--- config.mk ---
export PLATFORM = ihp-sg13g2
export DESIGN_NAME = sop_sweep_ctrl
export DESIGN_NICKNAME = d
export VERILOG_FILES = /design/src/rtl/sop_sweep_ctrl.sv
export SDC_FILE = /design/constraint.sdc
export NUM_CORES = 1
export LEC_CHECK = 0
export BUFFER_PORTS_ARGS = -buffer_cell sg13g2_buf_2
export CORE_MARGIN = 20
export CORE_UTILIZATION = 45
export CTS_CLUSTER_SIZE = 6
export DETAILED_ROUTE_END_ITERATION = 16
export PLACE_DENSITY = 0.67
export REMOVE_ABC_BUFFERS = 1
export SKIP_LAST_GASP = 1
export SYNTH_ARGS = -nofsm -noshare
export SYNTH_HDL_FRONTEND = slang
export SYNTH_SLANG_ARGS = --single-unit
--- constraint.sdc ---
create_clock -name clk -period 1.6 [get_ports clk]
set_clock_uncertainty 0.05 [all_clocks]
set_input_delay 0.32 -clock clk [delete_from_list [all_inputs] [get_ports clk]]
set_output_delay 0.32 -clock clk [all_outputs]
set_load 0.01 [all_outputs]
--- src/rtl/sop_sweep_ctrl.sv ---
// sop_sweep_ctrl: configurable shared-product SOP evaluator with exhaustive abs_diff error sweep
module sop_sweep_ctrl #(
  parameter int N_IN = 4,
  parameter int N_OUT = 2,
  parameter int N_PROD = 4,
  parameter int ET = 3,
  localparam int AW = (N_PROD > 1) ? $clog2(N_PROD) : 1
) (
  input  logic clk,
  input  logic rst,
  input  logic cfg_valid,
  output logic cfg_ready,
  input  logic [AW-1:0] cfg_addr,
  input  logic [2*N_IN-1:0] cfg_lits,
  input  logic [N_OUT-1:0] cfg_act,
  input  logic start,
  output logic busy,
  output logic done,
  output logic pass,
  output logic [N_OUT-1:0] max_err,
  output logic [N_IN:0] err_count,
  input  logic [N_IN-1:0] probe_in,
  output logic [N_OUT-1:0] probe_out
);
  localparam int H = N_IN / 2;
  localparam logic [N_IN:0] LAST = (N_IN+1)'(2**N_IN - 1);
  typedef enum logic [1:0] {IDLE, SWEEP, FLUSH, DONE} state_t;
  state_t state;
  logic [N_PROD-1:0][2*N_IN-1:0] lits;
  logic [N_PROD-1:0][N_OUT-1:0] act;
  logic [N_IN:0] vec;
  logic s1_valid;
  logic [N_OUT-1:0] s1_approx, s1_exact, cur_approx, cur_exact, err;
  logic signed [N_OUT:0] d;
  logic [N_OUT:0] mag;
  function automatic logic [N_OUT-1:0] sop(input logic [N_IN-1:0] x,
                                           input logic [N_PROD-1:0][2*N_IN-1:0] l,
                                           input logic [N_PROD-1:0][N_OUT-1:0] a);
    logic [N_OUT-1:0] r;
    logic p;
    r = '0;
    for (int q = 0; q < N_PROD; q++) begin
      p = 1'b1;
      for (int i = 0; i < N_IN; i++)
        p = p & ((l[q][2*i+:2] == 2'b00) || (l[q][2*i+:2] == 2'b01 && x[i]) || (l[q][2*i+:2] == 2'b10 && !x[i]));
      r = r | (a[q] & {N_OUT{p}});
    end
    return r;
  endfunction
  function automatic logic [H-1:0] absd(input logic [H-1:0] x, input logic [H-1:0] y);
    return x > y ? x - y : y - x;
  endfunction
  assign cfg_ready = (state == IDLE || state == DONE) && !start;
  always_comb begin
    cur_approx = sop(vec[N_IN-1:0], lits, act);
    cur_exact = absd(vec[H-1:0], vec[N_IN-1:H]);
    probe_out = sop(probe_in, lits, act);
    d = $signed({1'b0, s1_exact}) - $signed({1'b0, s1_approx});
    mag = d < 0 ? -d : d;
    err = mag[N_OUT] ? '1 : mag[N_OUT-1:0];
  end
  always_ff @(posedge clk or posedge rst) begin
    if (rst) begin
      state <= IDLE;
      lits <= '1;
      act <= '0;
      vec <= '0;
      s1_valid <= 1'b0;
      s1_approx <= '0;
      s1_exact <= '0;
      busy <= 1'b0;
      done <= 1'b0;
      pass <= 1'b0;
      max_err <= '0;
      err_count <= '0;
    end else begin
      done <= 1'b0;
      s1_valid <= 1'b0;
      if (cfg_valid && cfg_ready && {1'b0, cfg_addr} < (AW+1)'(N_PROD)) begin
        lits[cfg_addr] <= cfg_lits;
        act[cfg_addr] <= cfg_act;
      end
      if (s1_valid) begin
        if (err > max_err) max_err <= err;
        if (err != '0) err_count <= err_count + (N_IN+1)'(1);
      end
      case (state)
        IDLE, DONE: if (start) begin
          state <= SWEEP;
          vec <= '0;
          max_err <= '0;
          err_count <= '0;
          busy <= 1'b1;
        end
        SWEEP: begin
          s1_valid <= 1'b1;
          s1_approx <= cur_approx;
          s1_exact <= cur_exact;
          vec <= vec + (N_IN+1)'(1);
          if (vec == LAST) state <= FLUSH;
        end
        FLUSH: if (!s1_valid) begin
          // last vector has been folded into max_err by now
          state <= DONE;
          done <= 1'b1;
          busy <= 1'b0;
          pass <= 32'(max_err) <= 32'(ET);
        end
        default: state <= IDLE;
      endcase
    end
  end
endmodule
==> results of run 1 <==
## state kept, by name, summed over array words and instances (netlist names)
name       flops
act            8
busy           1
done           1
err_count      5
lits          32
max_err        2
pass           1
s1_approx      2
s1_exact       2
s1_valid       1
state          2
vec            5
## synth_stat cells
library cell	number
buf_8	1
a21oi_1	25
a22oi_1	11
xnor2_1	4
and2_1	2
nor2b_1	19
nor2_2	1
nor3_1	1
nor2_1	7
mux2_2	2
nand2_2	2
nor4_2	1
nand2_1	41
buf_2	4
nand3_1	2
buf_1	2
buf_4	6
o21ai_1	44
nor4_1	4
mux2_1	23
inv_1	11
a21o_1	4
or2_1	4
and4_1	4
nand2b_1	5
nand4_1	5
xor2_1	6
dfrbpq_1	62
## cell families after synthesis
logic type	synth area share, %
muxes	8.29
buffers and inverters	4.01
AOI/OAI and AO/OA	14.4
and+or+nand+nor	15.6
xor gates and xnor gates	2.63
DFF	55.1
## final cells by class
| class | count | area (sq um) |
|---|---|---|
| multi-input cells | 217 | 2300 |
| flip-flops and latches | 62 | 3040 |
| fillers | 634 | 5370 |
| clock buffers | 17 | 392 |
| clock inverters | 2 | 10.9 |
| inverters | 11 | 59.9 |
| repair buffers | 57 | 512 |
## power groups by stage
stage	sequential, mW	combinational [mW]	clock [mW]
2_1_floorplan	3.20	0.809	0
3_3_place_gp	3.27	1.11	0
3_5_place_dp	3.29	1.14	0
4_1_cts	3.27	1.15	1.19
5_1_grt	3.33	1.28	1.25
6_report	3.27	1.15	1.16
## metal layers
layer   GRT usage (%)  vias to the layer above  wire (um)
Metal5              0                        -          0
Metal4              0                        0        186
Metal3           10.0                       30       4160
Metal2           14.8                     1074       5060
Metal1              -                     1237          -
## worst paths after layout
| kind | endpoint | cells past startpoint | from | slack [ps] |
|---|---|---|---|---|
| worst min-delay path | lits[8]$_DFFE_PP1P_ | 2 | cfg_lits[0] | 110 |
| max in group asynchronous | lits[8]$_DFFE_PP1P_ | 4 | rst | 840 |
| min in group asynchronous | err_count[3]$_DFF_PP0_ | 2 | rst | 320 |
| worst min register to register | done$_DFF_PP0_ | 1 | s1_valid$_DFF_PP0_ | 240 |
| worst max-delay path | probe_out[1] | 6 | lits[6]$_DFFE_PP1P_ | 70 |
| worst max register to register | lits[26]$_DFFE_PP1P_ | 5 | state[0]$_DFFE_PP0P_ | 190 |
## repair_timing
action | in CTS | in global routing
resized for setup | 1 | 3
pin swaps | 0 | 1
setup endpoints to repair | 2 | 2
## worst max-delay path, stage by stage, from the launching register on
cell and delay, ps:
dfrbpq_1 210, nor2b_1 110, a21oi_1 70, nor4_2 200, a22oi_1 110, nand2_1 50, buf_2 90
## stage by stage
| stage | power (mW) | instance area (sq um) | util, % | hold slack (ps) |
|---|---|---|---|---|
| CTS | 5.61 | 6280 | 53.7 | 97.5 |
| global placement | 4.38 | 5870 | 50.2 | 234 |
| global route | 5.86 | 6310 | 54.0 | 80.9 |
| detailed placement | 4.43 | 5870 | 50.2 | 236 |
| finish | 5.59 | 6310 | 54.0 | 113 |
| floorplan | 4.01 | 5350 | - | 212 |
==> results.toml, run 1 <==
[floorplan]
core_sq_um = 11700
die_area_sq_um = 22700
io_pins = 33
dieWidth_um = 151
fp-row-count = 28
taps = 0
die_h_um = 151
start_util_pct = 47.2

[logic_synthesis]
ys_warn_count = 1
synth_top_cell_by_area = "dfrbpq_1"
netlist_area_sq_um = 5520
synthCells = 303
yosysSeqAreaShare_pct = 55.1
ys_types = 28
synth_area_per_cell_sq_um = 18.2
synth_top_area_share_pct = 55.1
ys_ff_latch = 62
synth_area_leaders = "dfrbpq_1 (55%), mux2_1 (7.6%), o21ai_1 (7.2%)"

[global_route]
globalRouteTotalUtil_pct = 6.07
antenna_found_initial = 0
grt_pass1_wl_um = 15100
first_global_vias = 2416
grt_overflow = 0
grt_max_degree = 17

[layout]
syn_to_final_growth_pct = 14.4
mostFrequentLayoutCell = "dfrbpq_1"
final_cells = 366
layout-drive-gt1-share_pct = 17.8
antennaDiodeCount = 0
mostFrequentLayoutCells = "dfrbpq_1 (62), o21ai_1 (44), nand2_1 (41)"
layout.nets = 386

[timing]
finalSetupTns_ps = 0
setup_ws_ps = 72.6
period_share_pct = 95.5
slew_headroom_pct = 84.1
setup_viol_count_final = 0
worstMarginPinSlew_ps = 398
finalCriticalPeriod_ps = 1530
slew_violations = 0
hold_violations = 0
drv_fanout = 1
rsz0062_at_grt = "true"
fmax_mhz = 655

[cts]
htree_levels = 4
cts.sinks = 62
cts_setup_buffers = 0
cts_root_buf = "buf_4"
clk_latency_ps = 330
clkTransAtPathRegs_ps = 30
cts_hold_buf = 0
clockBufferDepth = 2
cts_buffers = 17
cts_tree = "done"

[critical_path]
setup.worst_path.end_class = "output port"
crit_fanout = 3
crit_type = "flop to output port"
worst_setup_path_start_kind = "flop"
cp.required_ps = 1230
cp_data_arrival_time_ps = 1160

[routing]
drt_iter0_drc = 122
via_per_inst = 6.40
drt_wl_total_um = 9400
route.detailed.drc = 0
firstDrtPassIters = 4
ant_nets = 0
vias = 2341
wl_per_cell_um = 25.7

[flow_run]
maxCapViolCount = 0

[power_and_ir_drop]
seq_power_share_pct = 58.5
p_leak_nw = 375
power_density_nw_per_um2 = 885
switching_power_mw = 1.31
p_int_mw = 4.27
combPwrFrac_pct = 20.7
pwr-share-clk_pct = 20.8
switching_share_pct = 23.5
ir_worst_vdd_mv = 8.20

[worst_hold_path]
hold_path.class = "primary input to flop"

[place]
io_buffers = 32
gp_congestion = 0.476
post-place-ws_ps = 175
dp_cells = 347
hpwl_um = 7350

[status]
violations = "fanout limit"
status = "finished, violations left"
Note: power is estimated with default switching activity, not from simulation.
==> run 2: changes to the inputs <==
Settings changed: CORE_UTILIZATION 45 to 40, PLACE_DENSITY 0.67 to 0.6, SLEW_MARGIN from default to 40.
==> results.toml, run 2 (synthesis gave the netlist of run 1 again) <==
[layout]
syn_to_final_growth_pct = 14.6
mostFrequentLayoutCell = "dfrbpq_1"
antennaDiodeCount = 0
layout-drive-gt1-share_pct = 19.9
fin_area_sq_um = 6320
reg_top3 = "lits: 32 flops, act: 8 flops"
layout.nets = 387
mostFrequentLayoutCells = "dfrbpq_1 (57), o21ai_1 (44), nand2_1 (41)"
largest_register_ffs = 32
fillers = 790
top_register = "lits"

[place]
post-place-ws_ps = 152
gp_congestion = 0.477
io_buffers = 32
hpwl_um = 7660
place_area_sq_um = 5860

[worst_hold_path]
holdPathEnd = "lits[29]$_DFFE_PP1P_"
hold_path.class = "primary input to flop"
hp-start = "cfg_lits[5]"
holdPathStages = 2

[routing]
firstDrtPassIters = 4
drt-metal2-wl_um = 5530
drt_iter0_drc = 137
ant_nets = 0
wl_metal4_um = 84
via_per_inst = 6.32
wl_per_cell_um = 27.0
vias = 2321
wl_metal3_um = 4310
drt_wl_total_um = 9920
route.detailed.drc = 0

[cts]
cts_hold_buf = 0
htree_levels = 4
clkTransAtPathRegs_ps = 30
cts_setup_buffers = 0
cts_tree = "done"
clk_latency_ps = 330
cts.sinks = 62
cts_buffers = 17
cts_root_buf = "buf_4"
clockBufferDepth = 2

[critical_path]
crit_type = "flop to output port"
reg2regPathDepth = 5
r2r_setup_slack_ps = 310
r2r_start = "state[0]$_DFFE_PP0P_"
cp_data_arrival_time_ps = 1130
cp.buffers_inverters = 1
setup.worst_path.end_class = "output port"
worst_setup_path_start_kind = "flop"
cpPeakStageDelay_ps = 210
cp_top_family = "simple AND/OR/NAND/NOR gates"
crit_fanout = 3
path_cells = "nor2b_1, a21oi_1, nor4_2, a22oi_1, nand2_1, buf_2"
reg2reg_to = "act[2]$_DFFE_PP0P_"
cp_slowest_cell = "dfrbpq_1"
cp.required_ps = 1230

[timing]
hold_violations = 0
slew_violations = 0
period_share_pct = 94.0
fmax_mhz = 665
rsz0062_at_grt = "true"
setup_viol_count_final = 0
finalCriticalPeriod_ps = 1500
slew_headroom_pct = 90.5
setup_ws_ps = 95.9
worstMarginPinSlew_ps = 238
finalSetupTns_ps = 0
holdWs_ps = 109
drv_fanout = 1

[floorplan]
dieWidth_um = 157
start_util_pct = 41.5
die_area_sq_um = 24800
die_h_um = 157
taps = 0
core_sq_um = 13300
fp-row-count = 30
io_pins = 33

[global_route]
globalRouteTotalUtil_pct = 5.85
first_global_vias = 2520
grt_max_degree = 17
grt_overflow = 0
grt_pass1_wl_um = 15800
antenna_found_initial = 0

[status]
status = "finished, violations left"
violations = "fanout limit"

[power_and_ir_drop]
p_leak_nw = 468
power_density_nw_per_um2 = 887
p_total_mw = 5.61
ir_worst_vdd_mv = 13.6

[flow_run]
maxCapViolCount = 0
==> run 2: worst max path at each step <==
stage | start | end | slack [ps] | cells after the start
after floorplan | rst | act[0]$_DFFE_PP0P_ | -70 | 1
after global placement | probe_in[1] | probe_out[0] | 210 | 7
after detailed placement | probe_in[3] | probe_out[0] | 150 | 7
after CTS | lits[14]$_DFFE_PP1P_ | probe_out[0] | 10 | 6
after global routing | lits[0]$_DFFE_PP1P_ | probe_out[1] | -3 | 6
final | lits[24]$_DFFE_PP1P_ | probe_out[0] | 100 | 6
==> run 2: cell type report <==
cell class	count	area (sq um)	share of cell area, %
Sequential cell	62	3050	48.2
Multi-Input combinational cell	217	2310	36.5
Timing Repair Buffer	58	506	8.01
Clock buffer	17	392	6.20
Inverter	11	59.9	0.947
Clock inverter	2	10.9	0.172
==> run 2: per-stage QoR <==
stage / utilization, % / std cells
after CTS: 47.2 / 367
after detailed placement: 44.1 / 348
final: 47.6 / 367
after global placement: 44.1 / 348
after floorplan: - / 290
after global routing: 47.6 / 367
==> run 2: power by group <==
part / internal (mW) / switching (mW)
clock: 0.756 / 0.423
sequential: 2.91 / 0.362
combinational: 0.618 / 0.539
==> run 2: worst register-to-register path: cells and delay by family, from the launching register on <==
family / cells / stage delay [ps]
xor+xnor: 1 / 150
buf+inv: 1 / 210
flops: 1 / 260
mux: 1 / 160
simple gates: 2 / 340
==> run 2: per-layer routing <==
metal	up-vias	GRT usage [%]	part of all wire, %
Metal5	-	0	0
Metal4	0	0	0.85
Metal2	1069	14.8	56
Metal1	1233	-	-
Metal3	19	9.21	43
==> run 2: repair_timing <==
item	CTS	global route
pin swaps	0	4
setup endpoints to repair	1	2
resized for setup	1	10
==> run 3: changes to the inputs <==
Settings changed: CELL_PAD_IN_SITES_DETAIL_PLACEMENT from default to 0, CELL_PAD_IN_SITES_GLOBAL_PLACEMENT from default to 1, PLACE_DENSITY 0.6 to 0.72.
==> results.toml, run 3 (synthesis gave the netlist of run 1 again) <==
[status]
status = "finished, violations left"
violations = "fanout limit"

[critical_path]
cp.required_ps = 1230
cp.buffers_inverters = 1
cpPeakStageDelay_ps = 200
worst_setup_path_start_kind = "flop"
path_cells = "nor2b_1, a21oi_1, nor4_2, a22oi_1, nand2_1, buf_2"
crit_type = "flop to output port"
cp_slowest_cell = "dfrbpq_1"
r2r_setup_slack_ps = 250
setup.worst_path.end_class = "output port"
crit_fanout = 3
cp_data_arrival_time_ps = 1140
cp_top_family = "simple AND/OR/NAND/NOR gates"

[cts]
htree_levels = 4
cts_buffers = 17
cts_root_buf = "buf_4"
cts_tree = "done"
clockBufferDepth = 2
cts_hold_buf = 0
clk_latency_ps = 330
cts.sinks = 62
clkTransAtPathRegs_ps = 30

[power_and_ir_drop]
ir_worst_vdd_mv = 12.8
pwr-share-clk_pct = 20.9
seq_power_share_pct = 58.6
power_density_nw_per_um2 = 885
combPwrFrac_pct = 20.5
p_int_mw = 4.28
switching_share_pct = 23.3
switching_power_mw = 1.30
p_leak_nw = 470

[layout]
syn_to_final_growth_pct = 14.3
mostFrequentLayoutCell = "dfrbpq_1"
multi_input_area_sq_um = 2300
layout.nets = 385
fillers = 784
final_util_pct = 47.5
fin_area_sq_um = 6310
reg_top3 = "lits: 32 flops, act: 8 flops"
antennaDiodeCount = 0
largest_register_ffs = 32
layout-drive-gt1-share_pct = 19.2
mostFrequentLayoutCells = "dfrbpq_1 (58), o21ai_1 (44), nand2_1 (40)"
ff_latch_area_sq_um = 3040
top_register = "lits"

[floorplan]
io_pins = 33
dieWidth_um = 157
core_sq_um = 13300
taps = 0
die_h_um = 157
start_util_pct = 41.5
die_area_sq_um = 24800
fp-row-count = 30

[timing]
finalCriticalPeriod_ps = 1510
period_share_pct = 94.1
drv_fanout = 1
slew_violations = 0
fmax_mhz = 664
slew_headroom_pct = 86.8
rsz0062_at_grt = "false"
worstMarginPinSlew_ps = 332
setup_viol_count_final = 0
hold_violations = 0

[global_route]
antenna_found_initial = 0
grt_overflow = 0
grt_max_degree = 17
first_global_vias = 2403
grt_pass1_wl_um = 15500
globalRouteTotalUtil_pct = 5.74

[routing]
wl_metal3_um = 4370
wl_per_cell_um = 26.7
wl_metal4_um = 119
drt_wl_total_um = 9730
via_per_inst = 6.37
drt_iter0_drc = 126
vias = 2326
firstDrtPassIters = 4
ant_nets = 0
drt-metal2-wl_um = 5240
route.detailed.drc = 0

[worst_hold_path]
hold_path.class = "primary input to flop"

[flow_run]
maxCapViolCount = 0

[place]
place_area_sq_um = 5850
gp_congestion = 0.471
io_buffers = 32
hpwl_um = 7610
-- run 3: final timing paths --
check                                     start                      to  depth (start not counted)
setup / recovery           lits[26]$_DFFE_PP1P_            probe_out[0]                          6
hold / removal                      cfg_lits[3]    lits[11]$_DFFE_PP1P_                          2
setup reg to reg           state[0]$_DFFE_PP0P_    lits[31]$_DFFE_PP1P_                          7
hold reg to reg            lits[12]$_DFFE_PP1P_    lits[12]$_DFFE_PP1P_                          2
max in group asynchronous                   rst    lits[27]$_DFFE_PP1P_                          4
min in group asynchronous                   rst  err_count[3]$_DFF_PP0_                          2
-- run 3: layer usage --
layer / vias up / part of all wire (%) / global-route usage [%]
Metal1: 1235 / - / -
Metal2: 1066 / 54 / 14.5
Metal3: 25 / 45 / 9.08
Metal4: 0 / 1.2 / 0
Metal5: - / 0 / 0
-- run 3: what timing repair did --
action                     in CTS  in global routing
resized for setup               2                  7
setup endpoints to repair       2                  2
setup buffers                   0                  0
pin swaps                       0                  6
-- run 3: worst reg2reg max path, stage delays in order (launching register included) --
cell and delay (ps):
dfrbpq_1 270, xor2_1 210, nor2_2 70, nand4_1 60, buf_1 200, buf_1 220
nand2_1 90, o21ai_1 50
-- run 3: stage by stage --
stage	cells	hold WS [ps]	worst slack [ps]	power (mW)	TNS, ps
2_1_floorplan	290	212	-65.4	4.01	-4050
3_3_place_gp	346	234	182	4.40	0
3_5_place_dp	346	238	182	4.42	0
4_1_cts	365	93.0	5.14	5.61	0
5_1_grt	365	81.3	0.466	5.87	0
6_report	365	108	94.5	5.58	0
-- run 3: power by group through the flow --
stage | combinational, mW | clock (mW) | sequential, mW
after floorplan | 0.809 | 0 | 3.20
after global placement | 1.12 | 0 | 3.28
after detailed placement | 1.13 | 0 | 3.29
after CTS | 1.15 | 1.19 | 3.27
after global routing | 1.28 | 1.26 | 3.33
final | 1.14 | 1.16 | 3.27
-- run 3: final cells by class --
| class | count | area share (%) |
|---|---|---|
| flip-flops and latches | 62 | 48.3 |
| multi-input cells | 217 | 36.5 |
| repair buffers | 56 | 7.85 |
| clock buffers | 17 | 6.21 |
| inverters | 11 | 0.949 |
| clock inverters | 2 | 0.173 |
